==> src/rtl/data_mem_access_unit_if.sv <==
// Request/response bus between the MEM stage and the data-memory access unit,
// plus the word-addressed RAM port the unit drives.
interface data_mem_access_unit_if #(
  parameter int ADDR_W = 16
);
  // CPU-side request channel
  logic              req_valid_i;
  logic              req_ready_o;
  logic              req_we_i;
  logic [1:0]        req_size_i;
  logic              req_signed_i;
  logic [31:0]       req_addr_i;
  logic [31:0]       req_wdata_i;

  // CPU-side completion channel
  logic              resp_valid_o;
  logic [31:0]       resp_rdata_o;
  logic              resp_err_o;

  // RAM port
  logic [ADDR_W-1:0] mem_address_o;
  logic [31:0]       mem_data_o;
  logic              mem_wren_o;
  logic [31:0]       mem_q_i;

  // The access unit: accepts requests, drives the RAM
  modport slave (
    input  req_valid_i, req_we_i, req_size_i, req_signed_i, req_addr_i,
           req_wdata_i, mem_q_i,
    output req_ready_o, resp_valid_o, resp_rdata_o, resp_err_o,
           mem_address_o, mem_data_o, mem_wren_o
  );

  // The environment: pipeline requester plus RAM model
  modport master (
    output req_valid_i, req_we_i, req_size_i, req_signed_i, req_addr_i,
           req_wdata_i, mem_q_i,
    input  req_ready_o, resp_valid_o, resp_rdata_o, resp_err_o,
           mem_address_o, mem_data_o, mem_wren_o
  );
endinterface

==> src/rtl/data_mem_access_unit.sv <==
// Data-memory access unit: turns byte/half/word load/store requests into
// cycles on a 32-bit word-addressed single-port RAM with registered address.
// Sub-word stores are read-modify-write; loads are sign/zero-extended.
module data_mem_access_unit #(
  parameter int ADDR_W   = 16,
  parameter int READ_LAT = 1   // 1..3
) (
  input logic                   CLK,
  input logic                   reset,
  data_mem_access_unit_if.slave bus
);

  typedef enum logic [1:0] {
    SZ_BYTE = 2'b00,
    SZ_HALF = 2'b01,
    SZ_WORD = 2'b10,
    SZ_ILL  = 2'b11
  } size_e;

  typedef enum logic [2:0] {
    S_IDLE,
    S_LD_ADDR,
    S_LD_WAIT,
    S_RMW_RD,
    S_RMW_WAIT,
    S_WR,
    S_RESP
  } state_e;

  localparam int                CNT_W    = 2;
  localparam logic [CNT_W-1:0]  CNT_INIT = CNT_W'(READ_LAT - 1);
  // Byte-address bits above the RAM's reach; any of them set is an error.
  localparam logic [31:0]       HI_MASK  = ~((32'd1 << (ADDR_W + 2)) - 32'd1);

  state_e            state_q, state_d;
  logic [CNT_W-1:0]  cnt_q, cnt_d;

  logic [ADDR_W-1:0] mem_address_q, mem_address_d;
  logic [31:0]       mem_data_q, mem_data_d;
  logic              mem_wren_q, mem_wren_d;
  logic              resp_valid_q, resp_valid_d;
  logic [31:0]       resp_rdata_q, resp_rdata_d;
  logic              resp_err_q, resp_err_d;

  // Request fields latched at accept
  size_e             size_q;
  logic              signed_q;
  logic [1:0]        lane_q;
  logic [15:0]       wdata_q;

  logic              req_ready;
  logic              accept;
  logic              req_err;
  size_e             req_size;

  // Select the addressed lane of a RAM word and extend it to 32 bits.
  function automatic logic [31:0] load_extract(input logic [31:0] word,
                                               input size_e     size,
                                               input logic [1:0] lane,
                                               input logic      sgn);
    logic [7:0]  b;
    logic [15:0] h;
    b = word[{lane, 3'b000} +: 8];
    h = lane[1] ? word[31:16] : word[15:0];
    case (size)
      SZ_BYTE: load_extract = {{24{sgn & b[7]}}, b};
      SZ_HALF: load_extract = {{16{sgn & h[15]}}, h};
      default: load_extract = word;
    endcase
  endfunction

  // Replace the addressed lane of the old RAM word with the new store data.
  function automatic logic [31:0] store_merge(input logic [31:0] old_word,
                                              input size_e     size,
                                              input logic [1:0] lane,
                                              input logic [15:0] data);
    store_merge = old_word;
    if (size == SZ_BYTE) begin
      store_merge[{lane, 3'b000} +: 8] = data[7:0];
    end else if (lane[1]) begin
      store_merge[31:16] = data;
    end else begin
      store_merge[15:0] = data;
    end
  endfunction

  assign req_size  = size_e'(bus.req_size_i);
  assign req_ready = (state_q == S_IDLE) && !reset;
  assign accept    = bus.req_valid_i && req_ready;

  assign req_err = (req_size == SZ_ILL)
                || ((req_size == SZ_HALF) && bus.req_addr_i[0])
                || ((req_size == SZ_WORD) && (bus.req_addr_i[1:0] != 2'b00))
                || ((bus.req_addr_i & HI_MASK) != 32'd0);

  // State register
  // NOTE: clocked state uses non-blocking assignments so every flop samples
  // pre-edge values, regardless of process evaluation order.
  always_ff @(posedge CLK) begin
    if (reset) state_q <= S_IDLE;
    else       state_q <= state_d;
  end

  // Next-state decode
  always_comb begin
    state_d = state_q;
    case (state_q)
      S_IDLE: begin
        if (accept) begin
          if (req_err)                   state_d = S_RESP;
          else if (!bus.req_we_i)        state_d = S_LD_ADDR;
          else if (req_size == SZ_WORD)  state_d = S_WR;
          else                           state_d = S_RMW_RD;
        end
      end
      S_LD_ADDR:  state_d = S_LD_WAIT;
      S_LD_WAIT:  if (cnt_q == '0) state_d = S_RESP;
      S_RMW_RD:   state_d = S_RMW_WAIT;
      S_RMW_WAIT: if (cnt_q == '0) state_d = S_WR;
      S_WR:       state_d = S_RESP;
      S_RESP:     state_d = S_IDLE;
      default:    state_d = S_IDLE;
    endcase
  end

  // Next values of the registered RAM/response outputs and the latency counter
  always_comb begin
    // NOTE: every variable gets a default first so no path leaves it
    // unassigned, which would otherwise infer a latch.
    mem_address_d = mem_address_q;
    mem_data_d    = mem_data_q;
    mem_wren_d    = 1'b0;
    resp_valid_d  = 1'b0;
    resp_rdata_d  = resp_rdata_q;
    resp_err_d    = resp_err_q;
    cnt_d         = cnt_q;
    case (state_q)
      S_IDLE: begin
        if (accept) begin
          if (req_err) begin
            resp_valid_d = 1'b1;
            resp_err_d   = 1'b1;
            resp_rdata_d = '0;
          end else begin
            mem_address_d = bus.req_addr_i[ADDR_W+1:2];
            if (bus.req_we_i && (req_size == SZ_WORD)) begin
              mem_data_d = bus.req_wdata_i;
              mem_wren_d = 1'b1;
            end
          end
        end
      end
      S_LD_ADDR, S_RMW_RD: cnt_d = CNT_INIT;
      S_LD_WAIT: begin
        if (cnt_q == '0) begin
          resp_valid_d = 1'b1;
          resp_err_d   = 1'b0;
          resp_rdata_d = load_extract(bus.mem_q_i, size_q, lane_q, signed_q);
        end else begin
          cnt_d = cnt_q - 1'b1;
        end
      end
      S_RMW_WAIT: begin
        if (cnt_q == '0) begin
          mem_data_d = store_merge(bus.mem_q_i, size_q, lane_q, wdata_q);
          mem_wren_d = 1'b1;
        end else begin
          cnt_d = cnt_q - 1'b1;
        end
      end
      S_WR: begin
        resp_valid_d = 1'b1;
        resp_err_d   = 1'b0;
        resp_rdata_d = '0;
      end
      default: ;
    endcase
  end

  // Output and counter registers
  always_ff @(posedge CLK) begin
    if (reset) begin
      mem_address_q <= '0;
      mem_data_q    <= '0;
      mem_wren_q    <= 1'b0;
      resp_valid_q  <= 1'b0;
      resp_rdata_q  <= '0;
      resp_err_q    <= 1'b0;
      cnt_q         <= '0;
    end else begin
      mem_address_q <= mem_address_d;
      mem_data_q    <= mem_data_d;
      mem_wren_q    <= mem_wren_d;
      resp_valid_q  <= resp_valid_d;
      resp_rdata_q  <= resp_rdata_d;
      resp_err_q    <= resp_err_d;
      cnt_q         <= cnt_d;
    end
  end

  // Capture request fields at accept
  // NOTE: these data-path holding registers carry no reset; they are only read
  // in states that can be reached solely through an accept that loads them.
  always_ff @(posedge CLK) begin
    if (accept) begin
      size_q   <= req_size;
      signed_q <= bus.req_signed_i;
      lane_q   <= bus.req_addr_i[1:0];
      wdata_q  <= bus.req_wdata_i[15:0];
    end
  end

  assign bus.req_ready_o   = req_ready;
  assign bus.mem_address_o = mem_address_q;
  assign bus.mem_data_o    = mem_data_q;
  assign bus.mem_wren_o    = mem_wren_q;
  assign bus.resp_valid_o  = resp_valid_q;
  assign bus.resp_rdata_o  = resp_rdata_q;
  assign bus.resp_err_o    = resp_err_q;

endmodule

==> src/flat_wrapper.sv <==
// flat-port wrapper written by rule: the top's interface ports become plain ports
module data_mem_access_unit_flat 
#(
  parameter int ADDR_W   = 16,
  parameter int READ_LAT = 1          
)
  (CLK, reset, bus_req_valid_i, bus_req_we_i, bus_req_size_i, bus_req_signed_i, bus_req_addr_i, bus_req_wdata_i, bus_mem_q_i, bus_req_ready_o, bus_resp_valid_o, bus_resp_rdata_o, bus_resp_err_o, bus_mem_address_o, bus_mem_data_o, bus_mem_wren_o);
  data_mem_access_unit_if #(.ADDR_W(ADDR_W)) bus_i ();
  input logic CLK;
  input logic reset;
  input wire logic [$bits(bus_i.req_valid_i)-1:0] bus_req_valid_i;
  input wire logic [$bits(bus_i.req_we_i)-1:0] bus_req_we_i;
  input wire logic [$bits(bus_i.req_size_i)-1:0] bus_req_size_i;
  input wire logic [$bits(bus_i.req_signed_i)-1:0] bus_req_signed_i;
  input wire logic [$bits(bus_i.req_addr_i)-1:0] bus_req_addr_i;
  input wire logic [$bits(bus_i.req_wdata_i)-1:0] bus_req_wdata_i;
  input wire logic [$bits(bus_i.mem_q_i)-1:0] bus_mem_q_i;
  output wire logic [$bits(bus_i.req_ready_o)-1:0] bus_req_ready_o;
  output wire logic [$bits(bus_i.resp_valid_o)-1:0] bus_resp_valid_o;
  output wire logic [$bits(bus_i.resp_rdata_o)-1:0] bus_resp_rdata_o;
  output wire logic [$bits(bus_i.resp_err_o)-1:0] bus_resp_err_o;
  output wire logic [$bits(bus_i.mem_address_o)-1:0] bus_mem_address_o;
  output wire logic [$bits(bus_i.mem_data_o)-1:0] bus_mem_data_o;
  output wire logic [$bits(bus_i.mem_wren_o)-1:0] bus_mem_wren_o;
  assign bus_i.req_valid_i = bus_req_valid_i;
  assign bus_i.req_we_i = bus_req_we_i;
  assign bus_i.req_size_i = bus_req_size_i;
  assign bus_i.req_signed_i = bus_req_signed_i;
  assign bus_i.req_addr_i = bus_req_addr_i;
  assign bus_i.req_wdata_i = bus_req_wdata_i;
  assign bus_i.mem_q_i = bus_mem_q_i;
  assign bus_req_ready_o = bus_i.req_ready_o;
  assign bus_resp_valid_o = bus_i.resp_valid_o;
  assign bus_resp_rdata_o = bus_i.resp_rdata_o;
  assign bus_resp_err_o = bus_i.resp_err_o;
  assign bus_mem_address_o = bus_i.mem_address_o;
  assign bus_mem_data_o = bus_i.mem_data_o;
  assign bus_mem_wren_o = bus_i.mem_wren_o;
  data_mem_access_unit #(.ADDR_W(ADDR_W), .READ_LAT(READ_LAT)) u_core (.CLK(CLK), .reset(reset), .bus(bus_i));
endmodule
==> config.mk <==
export PLATFORM = asap7
export DESIGN_NAME = data_mem_access_unit_flat
export DESIGN_NICKNAME = d
export VERILOG_FILES = /design/src/rtl/data_mem_access_unit_if.sv /design/src/rtl/data_mem_access_unit.sv /design/src/flat_wrapper.sv
export SDC_FILE = /design/constraint.sdc
export NUM_CORES = 1
export LEC_CHECK = 0
export BUFFER_PORTS_ARGS = -buffer_cell BUFx2_ASAP7_75t_R
export CELL_PAD_IN_SITES_DETAIL_PLACEMENT = 0
export CELL_PAD_IN_SITES_GLOBAL_PLACEMENT = 1
export CORE_ASPECT_RATIO = 1.1
export CORE_MARGIN = 1.2
export CORE_UTILIZATION = 42
export CORNER = TC
export DETAILED_ROUTE_END_ITERATION = 6
export PLACE_DENSITY_LB_ADDON = 0.1
export SYNTH_ARGS = -nofsm -noshare
export SYNTH_HDL_FRONTEND = slang
export SYNTH_SLANG_ARGS = --single-unit
export TNS_END_PERCENT = 5
==> constraint.sdc <==
# times in ps, capacitances in fF
create_clock -name CLK -period 415 [get_ports CLK]
set_input_delay 41.5 -clock CLK [delete_from_list [all_inputs] [get_ports CLK]]
set_output_delay 41.5 -clock CLK [all_outputs]
set_load 5 [all_outputs]
==> summary.md, run 1 <==
| Metric | Value |
|---|---|
| Status | `complete, no violations` |
| Seq pwr share | `0.332` |
| Crit Path Category | `reg2reg` |
| Pwr/cell area | `15300 nW/um^2` |
| Synth warn | `1` |
| Fin crit period | `345 ps` |
| Boundary Pins | `187` |
| Final WL | `2600 um` |
| CP required | `466 ps` |
| Overall die width | `16.5 um` |
| Crit path max fanout | `25` |
| Clk root buf | `BUFx4` |
| Synth top area share | `0.344` |
| Final Skew | `6.27 ps` |
| Combinational share of power | `0.551` |
| M4 WL | `246 um` |
| Max-cap viol count | `0` |
| DP HPWL | `2000 um` |
| R2R cell count | `5` |
| First-pass GRT wire length | `3960 um` |
| TritonCTS Sinks | `109` |
| Core Rows | `57` |
| FF-to-FF setup slack | `70 ps` |
| Post-route setup TNS | `0 ps` |
| Worst path slowest cell | `DFFHQNx1` |
| Netlist cell types | `36` |
| Syn-to-layout area delta | `20.3%` |
| Min Hold Slack | `3.64 ps` |
| Hold_sp | `bus_req_wdata_i[31]` |
| Synth area leader | `DFFHQNx1` |
| Max stage delay on crit path | `76 ps` |
| Clock power frac | `0.117` |
| Post-route M2 wirelength | `1080 um` |
| Placed instance area | `106 sq um` |
| Fin cells | `1078` |
| Register area share after synthesis | `0.344` |
| Internal power | `972 uW` |
| Sw Ratio | `0.429` |
| DRC | `0` |
| Die H | `18.0 um` |
| Number of I/O port buffers | `186` |
| Post-synthesis cell count | `769` |
| Crit path DAT | `396 ps` |
| Total grt overflow | `0` |
| Most frequent cells in the layout | `BUFx2, INVx1, DFFHQNx1` |
| Area of the mapped netlist | `92.4 sq um` |
| CTS tree | `done` |
| Post-Place Cells | `1024` |
| Max H-tree Level | `3` |
| Slew Limit Fails | `0` |
| Share of layout cells above drive strength 1 | `0.423` |
| Setup crit end kind | `register` |
| Via count | `7956` |
| RD Place Congestion | `0.573` |
| Top cells by area, synth | `DFFHQNx1, OA211x2, INVx1` |
| Worst hold path stage count | `4` |
| Worst slew margin | `0.401` |
| Reg2reg start | `u_core.state_q[1]` |
| Fmax | `2900 MHz` |
| Static leakage | `94.7 nW` |
| CP Launch Type | `register` |
| Util after Layout | `0.512` |
| Fin nets | `1062` |
| WL M3 | `1160 um` |
| Drt first pass iters | `4` |
| Seq cells post-synth | `109` |
| Avg Inst Size Synth | `0.120 sq um` |
| Worst slew pin tran | `192 ps` |
| Final Hold Vio Count | `0` |
| Fin crit share | `0.832` |
| CTS buffer count | `9` |
| Most common cell after layout, fill and taps aside | `BUFx2` |
| Pin count of the biggest net entering global routing | `46` |
| Post-route cell area | `111 sq um` |
| Worst skew pair latency | `70 ps` |
| Core area | `217 sq um` |
| Drt first-iter violations | `217` |
| GRT Total Usage | `0.104` |
| Worst IR drop on VDD | `0.00419 V` |
| Starting Density | `0.426` |
| Finish-stage setup viols | `0` |
| Final ANT Viol Nets | `0` |
| Synthesized net count | `872` |
| Hold crit path type | `in2reg` |
| P_sw | `729 uW` |
| Die Area | `297 sq um` |
| Routed vias/inst | `7.38` |
| Crit-path cells | `INVx1 -> AND5x1 -> OA33x2 -> OR2x2 -> OAI22x1` |
| Vias in the first global route | `7338` |
| Ant diodes | `0` |
| Post-CTS sizing | `0` |
| Crit Reg-Reg Endpoint | `u_core.bus.resp_rdata_o[8]` |
| Hold EP | `u_core.bus.mem_data_o[31]` |
| WL per Instance | `2.41 um` |
| RSZ-0062 raised after global routing | `false` |
| Clock Tree Buf Depth | `2` |
| Clock transition at path regs | `38 ps` |
[kinds of logic after synthesis]
logic type             share of synthesized area
AND/OR/NAND/NOR                            0.207
AO/OA/AOI/OAI                              0.327
flip-flops                                 0.344
buffers and inverters                      0.122
[cell usage after synthesis]
library cell and instances:
OR2x2 6, OAI22x1 25, OA22x2 8, AND2x2 36, OA21x2 4, BUFx2 50
NOR2x1 29, INVx1 144, AO222x2 7, AO21x1 54, NAND2x1 39, AO221x1 2
OR5x1 1, AO211x2 1, BUFx6f 2, AND5x1 2, BUFx4f 1, OAI21x1 17
DFFHQNx1 109, BUFx3 9, OA33x2 1, OR3x1 33, AND3x1 37, AOI221x1 1
OA31x2 1, INVx2 2, OA211x2 66, AND4x1 2, OA222x2 16, NOR2x2 1
AND4x2 2, AO22x1 1, OR4x1 24, AO32x1 8, AOI21x1 9, AOI211x1 19
[per-layer routing]
metal | track usage | vias to the layer above | share of wire
M1 | - | 3072 | -
M2 | 0.253 | 4231 | 0.42
M3 | 0.193 | 529 | 0.44
M4 | 0.0298 | 124 | 0.095
M5 | 0.0320 | 0 | 0.045
M6 | 0 | 0 | 0
M7 | 0 | - | 0
[worst max-delay path, delay by kind of cell, from the launching register on]
family | cells | cell delay [ps]
AND/OR/NAND/NOR | 2 | 116
flip-flops | 1 | 75
buffers and inverters | 1 | 41
AO/OA/AOI/OAI | 2 | 78
[final cells by class]
type,count,area [sq um]
Clock buffer,11,1.56
Clock inverter,5,0.773
Fill cell,1225,106
Inverter,146,6.42
Multi-Input combinational cell,452,49.3
Sequential cell,109,31.8
Tap cell,114,3.32
Timing Repair Buffer,241,17.9
[sequential cells by signal (all words and copies together), names as in the netlist]
| signal | cells |
|---|---|
| u_core.bus.mem_data_o | 32 |
| u_core.cnt_q | 2 |
| u_core.lane_q | 2 |
| u_core.bus.resp_valid_o | 1 |
| u_core.bus.mem_address_o | 16 |
| u_core.signed_q | 1 |
| u_core.bus.resp_err_o | 1 |
| u_core.bus.mem_wren_o | 1 |
| u_core.state_q | 3 |
| u_core.bus.resp_rdata_o | 32 |
| u_core.size_q | 2 |
| u_core.wdata_q | 16 |
[power groups by stage]
stage	Combinational, mW	Sequential (mW)	Clock, mW
after floorplan	0.793	0.559	0
after global placement	0.925	0.579	0
after detailed placement	0.928	0.580	0
after CTS	0.936	0.564	0.201
after global routing	0.978	0.571	0.210
final	0.937	0.565	0.200
[repair_timing]
action / CTS / global route
hold buffers: 34 / 4
endpoints found under the hold margin: 35 / 4
setup buffers: 0 / 0
[stage by stage]
| stage | setup slack, ps | power, mW |
|---|---|---|
| 3_5_place_dp | 79.3 | 1.51 |
| 2_1_floorplan | 115 | 1.35 |
| 3_3_place_gp | 81.2 | 1.50 |
| 5_1_grt | 56.2 | 1.76 |
| 4_1_cts | 75.0 | 1.70 |
| 6_report | 69.8 | 1.70 |
[worst max path at each step]
stage          slack [ps]              start  depth (start not counted)                           end
2_1_floorplan         115  u_core.state_q[0]                          6  u_core.bus.mem_address_o[11]
3_3_place_gp           81   u_core.lane_q[0]                          5     u_core.bus.mem_data_o[22]
3_5_place_dp           79   u_core.lane_q[0]                          5     u_core.bus.mem_data_o[22]
4_1_cts                75  u_core.state_q[1]                          5    u_core.bus.resp_rdata_o[8]
5_1_grt                56  u_core.state_q[1]                          5   u_core.bus.resp_rdata_o[13]
6_report               70  u_core.state_q[1]                          5    u_core.bus.resp_rdata_o[8]
No activity file was read; power rests on OpenSTA's default activity.
==> run 2, diff against run 1 <==
--- a/config.mk
+++ b/config.mk
@@ -10,7 +10,7 @@
 export CELL_PAD_IN_SITES_GLOBAL_PLACEMENT = 1
 export CORE_ASPECT_RATIO = 1.1
 export CORE_MARGIN = 1.2
-export CORE_UTILIZATION = 42
+export CORE_UTILIZATION = 38
 export CORNER = TC
 export DETAILED_ROUTE_END_ITERATION = 6
 export PLACE_DENSITY_LB_ADDON = 0.1
==> constraint.sdc (replaced) <==
# times in ps, capacitances in fF
create_clock -name CLK -period 280 [get_ports CLK]
set_input_delay 28 -clock CLK [delete_from_list [all_inputs] [get_ports CLK]]
set_output_delay 28 -clock CLK [all_outputs]
set_load 5 [all_outputs]
==> run 2 against run 1 <==
Effect of this change: cell count up 8.6%; setup slack lost 65 ps; global-route usage fell by 0.35 points; sequential power increased by 46%; worst hold slack improved by 1.0 ps; highest routed layer unchanged; largest power group unchanged; critical path depth increased by 1.
==> summary.md, run 2 (same netlist as run 1, synthesis figures left out) <==
| Metric | Value |
|---|---|
| WL per Instance | `2.33 um (-3.4%)` |
| Fmax | `3630 MHz (+25%)` |
| Drt first pass iters | `4 (unchanged)` |
| Crit path max fanout | `16 (-36%)` |
| Multi-input logic area | `49.4 sq um (+0.24%)` |
| Worst IR drop on VDD | `0.00564 V (+35%)` |
| Fin crit share | `0.983 (+0.151)` |
| Status | `complete, no violations` |
| Pin count of the biggest net entering global routing | `40 (-13%)` |
| CTS buffer count | `9 (unchanged)` |
| Hold crit path type | `in2reg` |
| Most frequent cells in the layout | `BUFx2, INVx1, DFFHQNx1` |
| TritonCTS Sinks | `109 (unchanged)` |
| First-pass GRT wire length | `4110 um (+3.9%)` |
| Core Rows | `59 (+3.5%)` |
| CP required | `334 ps (-132 ps)` |
| Max-cap viol count | `0 (unchanged)` |
| Die H | `18.7 um (+4.4%)` |
| R2R cell count | `6 (+1)` |
| RSZ-0062 raised after global routing | `true` |
| FF-to-FF setup slack | `5 ps (-65 ps)` |
| Crit Path Category | `reg2reg` |
| Final Hold Vio Count | `0 (unchanged)` |
| Clock transition at path regs | `33 ps (-4 ps)` |
| Reg2reg start | `u_core.lane_q[1]` |
| Max H-tree Level | `3 (unchanged)` |
| Routed vias/inst | `7.02 (-4.9%)` |
| Setup crit end kind | `register` |
| WP buf/inv | `1 (unchanged)` |
| CP top delay family | `compound AO/OA/AOI/OAI gates` |
| Drt first-iter violations | `262 (+21%)` |
| Worst slew margin | `0.620 (+0.219)` |
| Vias in the first global route | `8013 (+9.2%)` |
| Crit-path cells | `BUFx6f -> NAND2x1 -> OA21x2 -> OR4x2 -> OA211x2 -> OAI22x1` |
| RD Place Congestion | `0.583 (+1.7%)` |
| Crit Reg-Reg Endpoint | `u_core.bus.resp_rdata_o[23]` |
| Final Worst Setup Slack | `4.86 ps (-64.9 ps)` |
| Core area | `236 sq um (+8.7%)` |
| Setup WS pre-CTS | `-6.11 ps (-85.5 ps)` |
| Clk root buf | `BUFx4` |
| Fin crit period | `275 ps (-70.1 ps)` |
| Most common cell after layout, fill and taps aside | `BUFx2` |
| Fill count | `1360 (+11%)` |
| CTS tree | `done` |
| Hold EP | `u_core.bus.resp_rdata_o[8]` |
| Static leakage | `105 nW (+11%)` |
| Min Hold Slack | `4.64 ps (+1.01 ps)` |
| Share of layout cells above drive strength 1 | `0.475 (+0.0516)` |
| Die Area | `324 sq um (+9.0%)` |
| Final ANT Viol Nets | `0 (unchanged)` |
| Clock Tree Buf Depth | `2 (unchanged)` |
| Ant diodes | `0 (unchanged)` |
| CP Launch Type | `register` |
| Crit path DAT | `329 ps (-67 ps)` |
| Final Power | `2.63 mW (+55%)` |
| Worst hold path stage count | `4 (unchanged)` |
| Reg area | `31.8 sq um (unchanged)` |
| Overall die width | `17.3 um (+4.4%)` |
| Pwr/cell area | `22100 nW/um^2 (+44%)` |
| Hold_sp | `bus_mem_q_i[8]` |
| Worst skew pair latency | `72 ps (+2 ps)` |
| Number of I/O port buffers | `186 (unchanged)` |
| Total grt overflow | `0 (unchanged)` |
| Finish-stage setup viols | `0 (unchanged)` |
| Worst slew pin tran | `121 ps (-70.0 ps)` |
| Starting Density | `0.392 (-0.0339)` |
| Boundary Pins | `187 (unchanged)` |
| Slew Limit Fails | `0 (unchanged)` |
| Worst path slowest cell | `DFFHQNx1` |
| DRC | `0 (unchanged)` |
| Final Skew | `6.42 ps (+0.149 ps)` |
| Fin nets | `1151 (+8.4%)` |
| Via count | `8223 (+3.4%)` |
| Max stage delay on crit path | `67 ps (-8 ps)` |
| DP HPWL | `2130 um (+6.4%)` |
| Post-route setup TNS | `0 ps (unchanged)` |
| GRT Total Usage | `0.100 (-0.00352)` |
| Final WL | `2730 um (+4.9%)` |
| Syn-to-layout area delta | `29.4%` |
[run 2: cell types whose count changed in the layout (fill, tap and decap cells not counted), sizes merged]
cell / before / now
CKINVDC: 1 / 2
BUF: 252 / 342
INV: 150 / 148
[run 2: report_power, final]
part           switching, mW  total [mW]  internal [mW]
combinational          0.818        1.51          0.693
clock                  0.174       0.301          0.127
sequential             0.111       0.823          0.712
[run 2: worst max-delay path by stage]
stage	slack (ps)	end	cells past startpoint	from
after floorplan	-13	u_core.bus.mem_address_o[10]	6	u_core.state_q[0]
after global placement	3	u_core.bus.resp_rdata_o[28]	6	u_core.lane_q[1]
after detailed placement	-6	u_core.bus.resp_rdata_o[26]	5	u_core.size_q[1]
after CTS	3	u_core.bus.mem_data_o[2]	7	u_core.state_q[0]
after global routing	-3	u_core.bus.resp_rdata_o[23]	5	u_core.size_q[1]
final	5	u_core.bus.resp_rdata_o[23]	6	u_core.lane_q[1]
[run 2: tightest hold or removal path: stages]
cell and delay (ps):
BUFx2 20, NAND2x1 11, OA211x2 25, OAI22x1 9
[run 2: stage by stage]
step,cells,area (sq um),utilization
2_1_floorplan,769,92.5,-
3_3_place_gp,1056,109,0.464
3_5_place_dp,1056,109,0.464
4_1_cts,1154,118,0.500
5_1_grt,1171,119,0.507
6_report,1171,119,0.507
[run 2: final cells by class]
class | count | share of cell area
Clock buffer | 12 | 0.0140
Clock inverter | 4 | 0.00769
Timing Repair Buffer | 330 | 0.216
Sequential cell | 109 | 0.266
Multi-Input combinational cell | 452 | 0.414
Inverter | 146 | 0.0538
Tap cell | 118 | 0.0288
[run 2: what timing repair did]
item / CTS / global route
hold buffers: 82 / 13
cloned: 0 / 1
resized for setup: 1 / 5
setup endpoints to repair: 16 / 33
endpoints found under the hold margin: 67 / 13
setup buffers: 0 / 3
pin swaps: 0 / 7
[run 2: metal layers]
metal  track usage  up-vias  wire [um]
M7               0        -          0
M6               0        0          0
M5          0.0370        0        153
M4          0.0265      132        204
M3           0.209      484       1350
M2           0.214     4357       1020
M1               -     3250          -
==> run 3, diff against run 2 <==
--- a/config.mk
+++ b/config.mk
@@ -10,7 +10,7 @@
 export CELL_PAD_IN_SITES_GLOBAL_PLACEMENT = 1
 export CORE_ASPECT_RATIO = 1.1
 export CORE_MARGIN = 1.2
-export CORE_UTILIZATION = 38
+export CORE_UTILIZATION = 42
 export CORNER = TC
 export DETAILED_ROUTE_END_ITERATION = 6
 export PLACE_DENSITY_LB_ADDON = 0.1
==> constraint.sdc (replaced) <==
# times in ps, capacitances in fF
create_clock -name CLK -period 269 [get_ports CLK]
set_input_delay 26.9 -clock CLK [delete_from_list [all_inputs] [get_ports CLK]]
set_output_delay 26.9 -clock CLK [all_outputs]
set_load 5 [all_outputs]
==> run 3 against run 2 <==
Effect of this change: the flow now finishes with violations (setup timing); sequential power up 2.6%; sequential share of layout area shrank 0.11 points; die area shrank 8.3%; clock-buffer cell count fell by 1; flip-flop and latch count is the same; critical path depth is the same; global-route usage increased by 0.60 points; power grew 4.7%; clock skew rose by 0.75 ps; critical path type unchanged; highest routed layer unchanged.
==> summary.md, run 3 (same netlist as run 1, synthesis figures left out) <==
| Metric | Value |
|---|---|
| Reg2reg start | `u_core.state_q[0]` |
| Worst slew margin | `0.627 (+0.00692)` |
| Status | `complete, but fails checks` |
| WL per Instance | `2.30 um (-1.2%)` |
| Fill count | `1258 (-7.5%)` |
| CTS tree | `done` |
| Core Rows | `57 (-3.4%)` |
| Crit path DAT | `326 ps (-3 ps)` |
| Drt first-iter violations | `227 (-13%)` |
| Worst slew pin tran | `119 ps (-2.21 ps)` |
| TritonCTS Sinks | `109 (unchanged)` |
| Final Skew | `7.17 ps (+0.748 ps)` |
| Fin crit period | `269 ps (-5.75 ps)` |
| Die Area | `297 sq um (-8.3%)` |
| Ant diodes | `0 (unchanged)` |
| First-pass GRT wire length | `4050 um (-1.6%)` |
| Core area | `217 sq um (-8.0%)` |
| CP required | `326 ps (-8 ps)` |
| Starting Density | `0.426 (+0.0339)` |
| Final WL | `2700 um (-1.1%)` |
| Max H-tree Level | `3 (unchanged)` |
| CP Launch Type | `register` |
| Hold crit path type | `in2reg` |
| Final Hold Vio Count | `0 (unchanged)` |
| Min Hold Slack | `0.492 ps (-4.15 ps)` |
| Vias in the first global route | `8123 (+1.4%)` |
| RD Place Congestion | `0.593 (+1.8%)` |
| Crit path max fanout | `19 (+3)` |
| Fin nets | `1157 (+0.52%)` |
| Clock Tree Buf Depth | `2 (unchanged)` |
| DRC | `0 (unchanged)` |
| Fin crit share | `1.00 (+0.0188)` |
| Pwr/cell area | `23000 nW/um^2 (+4.3%)` |
| DP HPWL | `2070 um (-2.6%)` |
| Clock transition at path regs | `34 ps (about the same)` |
| Post-route cell area | `120 sq um (+0.43%)` |
| Overall die width | `16.5 um (-4.2%)` |
| Most frequent cells in the layout | `BUFx2, INVx1, DFFHQNx1` |
| Final Worst Setup Slack | `-0.390 ps (-5.25 ps)` |
| Placed instance area | `111 sq um (+1.1%)` |
| Pin count of the biggest net entering global routing | `40 (unchanged)` |
| GRT Total Usage | `0.106 (+0.00596)` |
| Clk root buf | `BUFx4` |
| Most common cell after layout, fill and taps aside | `BUFx2` |
| Setup crit end kind | `register` |
| Fmax | `3710 MHz (+2.1%)` |
| Crit Reg-Reg Endpoint | `u_core.bus.mem_data_o[16]` |
| CTS buffer count | `9 (unchanged)` |
| Routed vias/inst | `7.11 (+1.2%)` |
| Boundary Pins | `187 (unchanged)` |
| Worst IR drop on VDD | `0.00630 V (+12%)` |
| FF-to-FF setup slack | `-0.4 ps (-5 ps)` |
| Total grt overflow | `0 (unchanged)` |
| Drt first pass iters | `5 (+1)` |
| Critical Path End | `u_core.bus.mem_data_o[16]` |
| Failing checks | `setup timing` |
| Slew Limit Fails | `0 (unchanged)` |
| Via count | `8339 (+1.4%)` |
| Crit Path Category | `reg2reg` |
| Util after Layout | `0.553 (+0.0463)` |
| Syn-to-layout area delta | `29.9%` |
| Number of I/O port buffers | `186 (unchanged)` |
| Worst skew pair latency | `72 ps (about the same)` |
| Final ANT Viol Nets | `0 (unchanged)` |
| CP Launch Point | `u_core.state_q[0]` |
| RSZ-0062 raised after global routing | `true` |
| R2R cell count | `6 (unchanged)` |
| Static leakage | `107 nW (+1.3%)` |
| Die H | `18.0 um (-4.3%)` |
| Max-cap viol count | `0 (unchanged)` |
| Setup WS pre-CTS | `-14.9 ps (-8.76 ps)` |
| Share of layout cells above drive strength 1 | `0.479 (+0.00392)` |
| Finish-stage setup viols | `1 (+1)` |
run 3: layer usage:
metal / vias to the layer above / global-route usage / routed length, um / part of all wire
M1: 3265 / - / - / -
M2: 4363 / 0.220 / 974 / 0.36
M3: 550 / 0.230 / 1370 / 0.51
M4: 161 / 0.0258 / 213 / 0.079
M5: 0 / 0.0379 / 147 / 0.054
M6: 0 / 0 / 0 / 0
M7: - / 0 / 0 / 0
run 3: worst min path at each step:
stage	start	endpoint	slack (ps)	cells past startpoint
4_1_cts	bus_req_addr_i[2]	u_core.bus.mem_address_o[0]	0.03	3
6_report	bus_mem_q_i[21]	u_core.bus.resp_rdata_o[21]	0.5	4
2_1_floorplan	bus_req_wdata_i[10]	u_core.wdata_q[10]	35	1
5_1_grt	bus_mem_q_i[21]	u_core.bus.resp_rdata_o[21]	0.04	4
3_3_place_gp	u_core.bus.resp_rdata_o[22]	u_core.bus.resp_rdata_o[22]	52	1
3_5_place_dp	u_core.bus.resp_rdata_o[22]	u_core.bus.resp_rdata_o[22]	52	1
run 3: power breakdown:
part / switching [mW] / internal (mW) / total, mW
clock network: 0.181 / 0.0946 / 0.276
logic: 0.874 / 0.766 / 1.64
registers: 0.104 / 0.740 / 0.844
total: 1.16 / 1.60 / 2.76
run 3: area by class of cell:
type	instances	area, sq um	share of cell area
Inverter	146	6.43	0.0536
Tap cell	114	3.32	0.0277
Timing Repair Buffer	335	26.7	0.223
Clock inverter	5	0.977	0.00814
Clock buffer	11	1.20	0.00996
Sequential cell	109	31.8	0.265
Multi-Input combinational cell	453	49.6	0.413
run 3: per-stage QoR:
stage	setup TNS, ps	instances	power [mW]
final	-0.390	1173	2.76
after global routing	-99.7	1173	2.85
after CTS	-1.72	1161	2.74
after detailed placement	-226	1064	2.45
after global placement	-161	1064	2.44
after floorplan	-1274	769	2.09
run 3: critical path, stage by stage, from the launching register on:
cell      delay [ps]
DFFHQNx1          64
BUFx3             28
AND4x2            38
AND4x2            47
BUFx6f            30
OR3x1             20
OA211x2           26
run 3: timing repair:
item / CTS / global route
endpoints found under the setup margin: 18 / 68
cloned: 0 / 2
hold buffers: 77 / 8
resized for setup: 3 / 12
endpoints found under the hold margin: 65 / 8
setup buffers: 4 / 2
pin swaps: 10 / 25
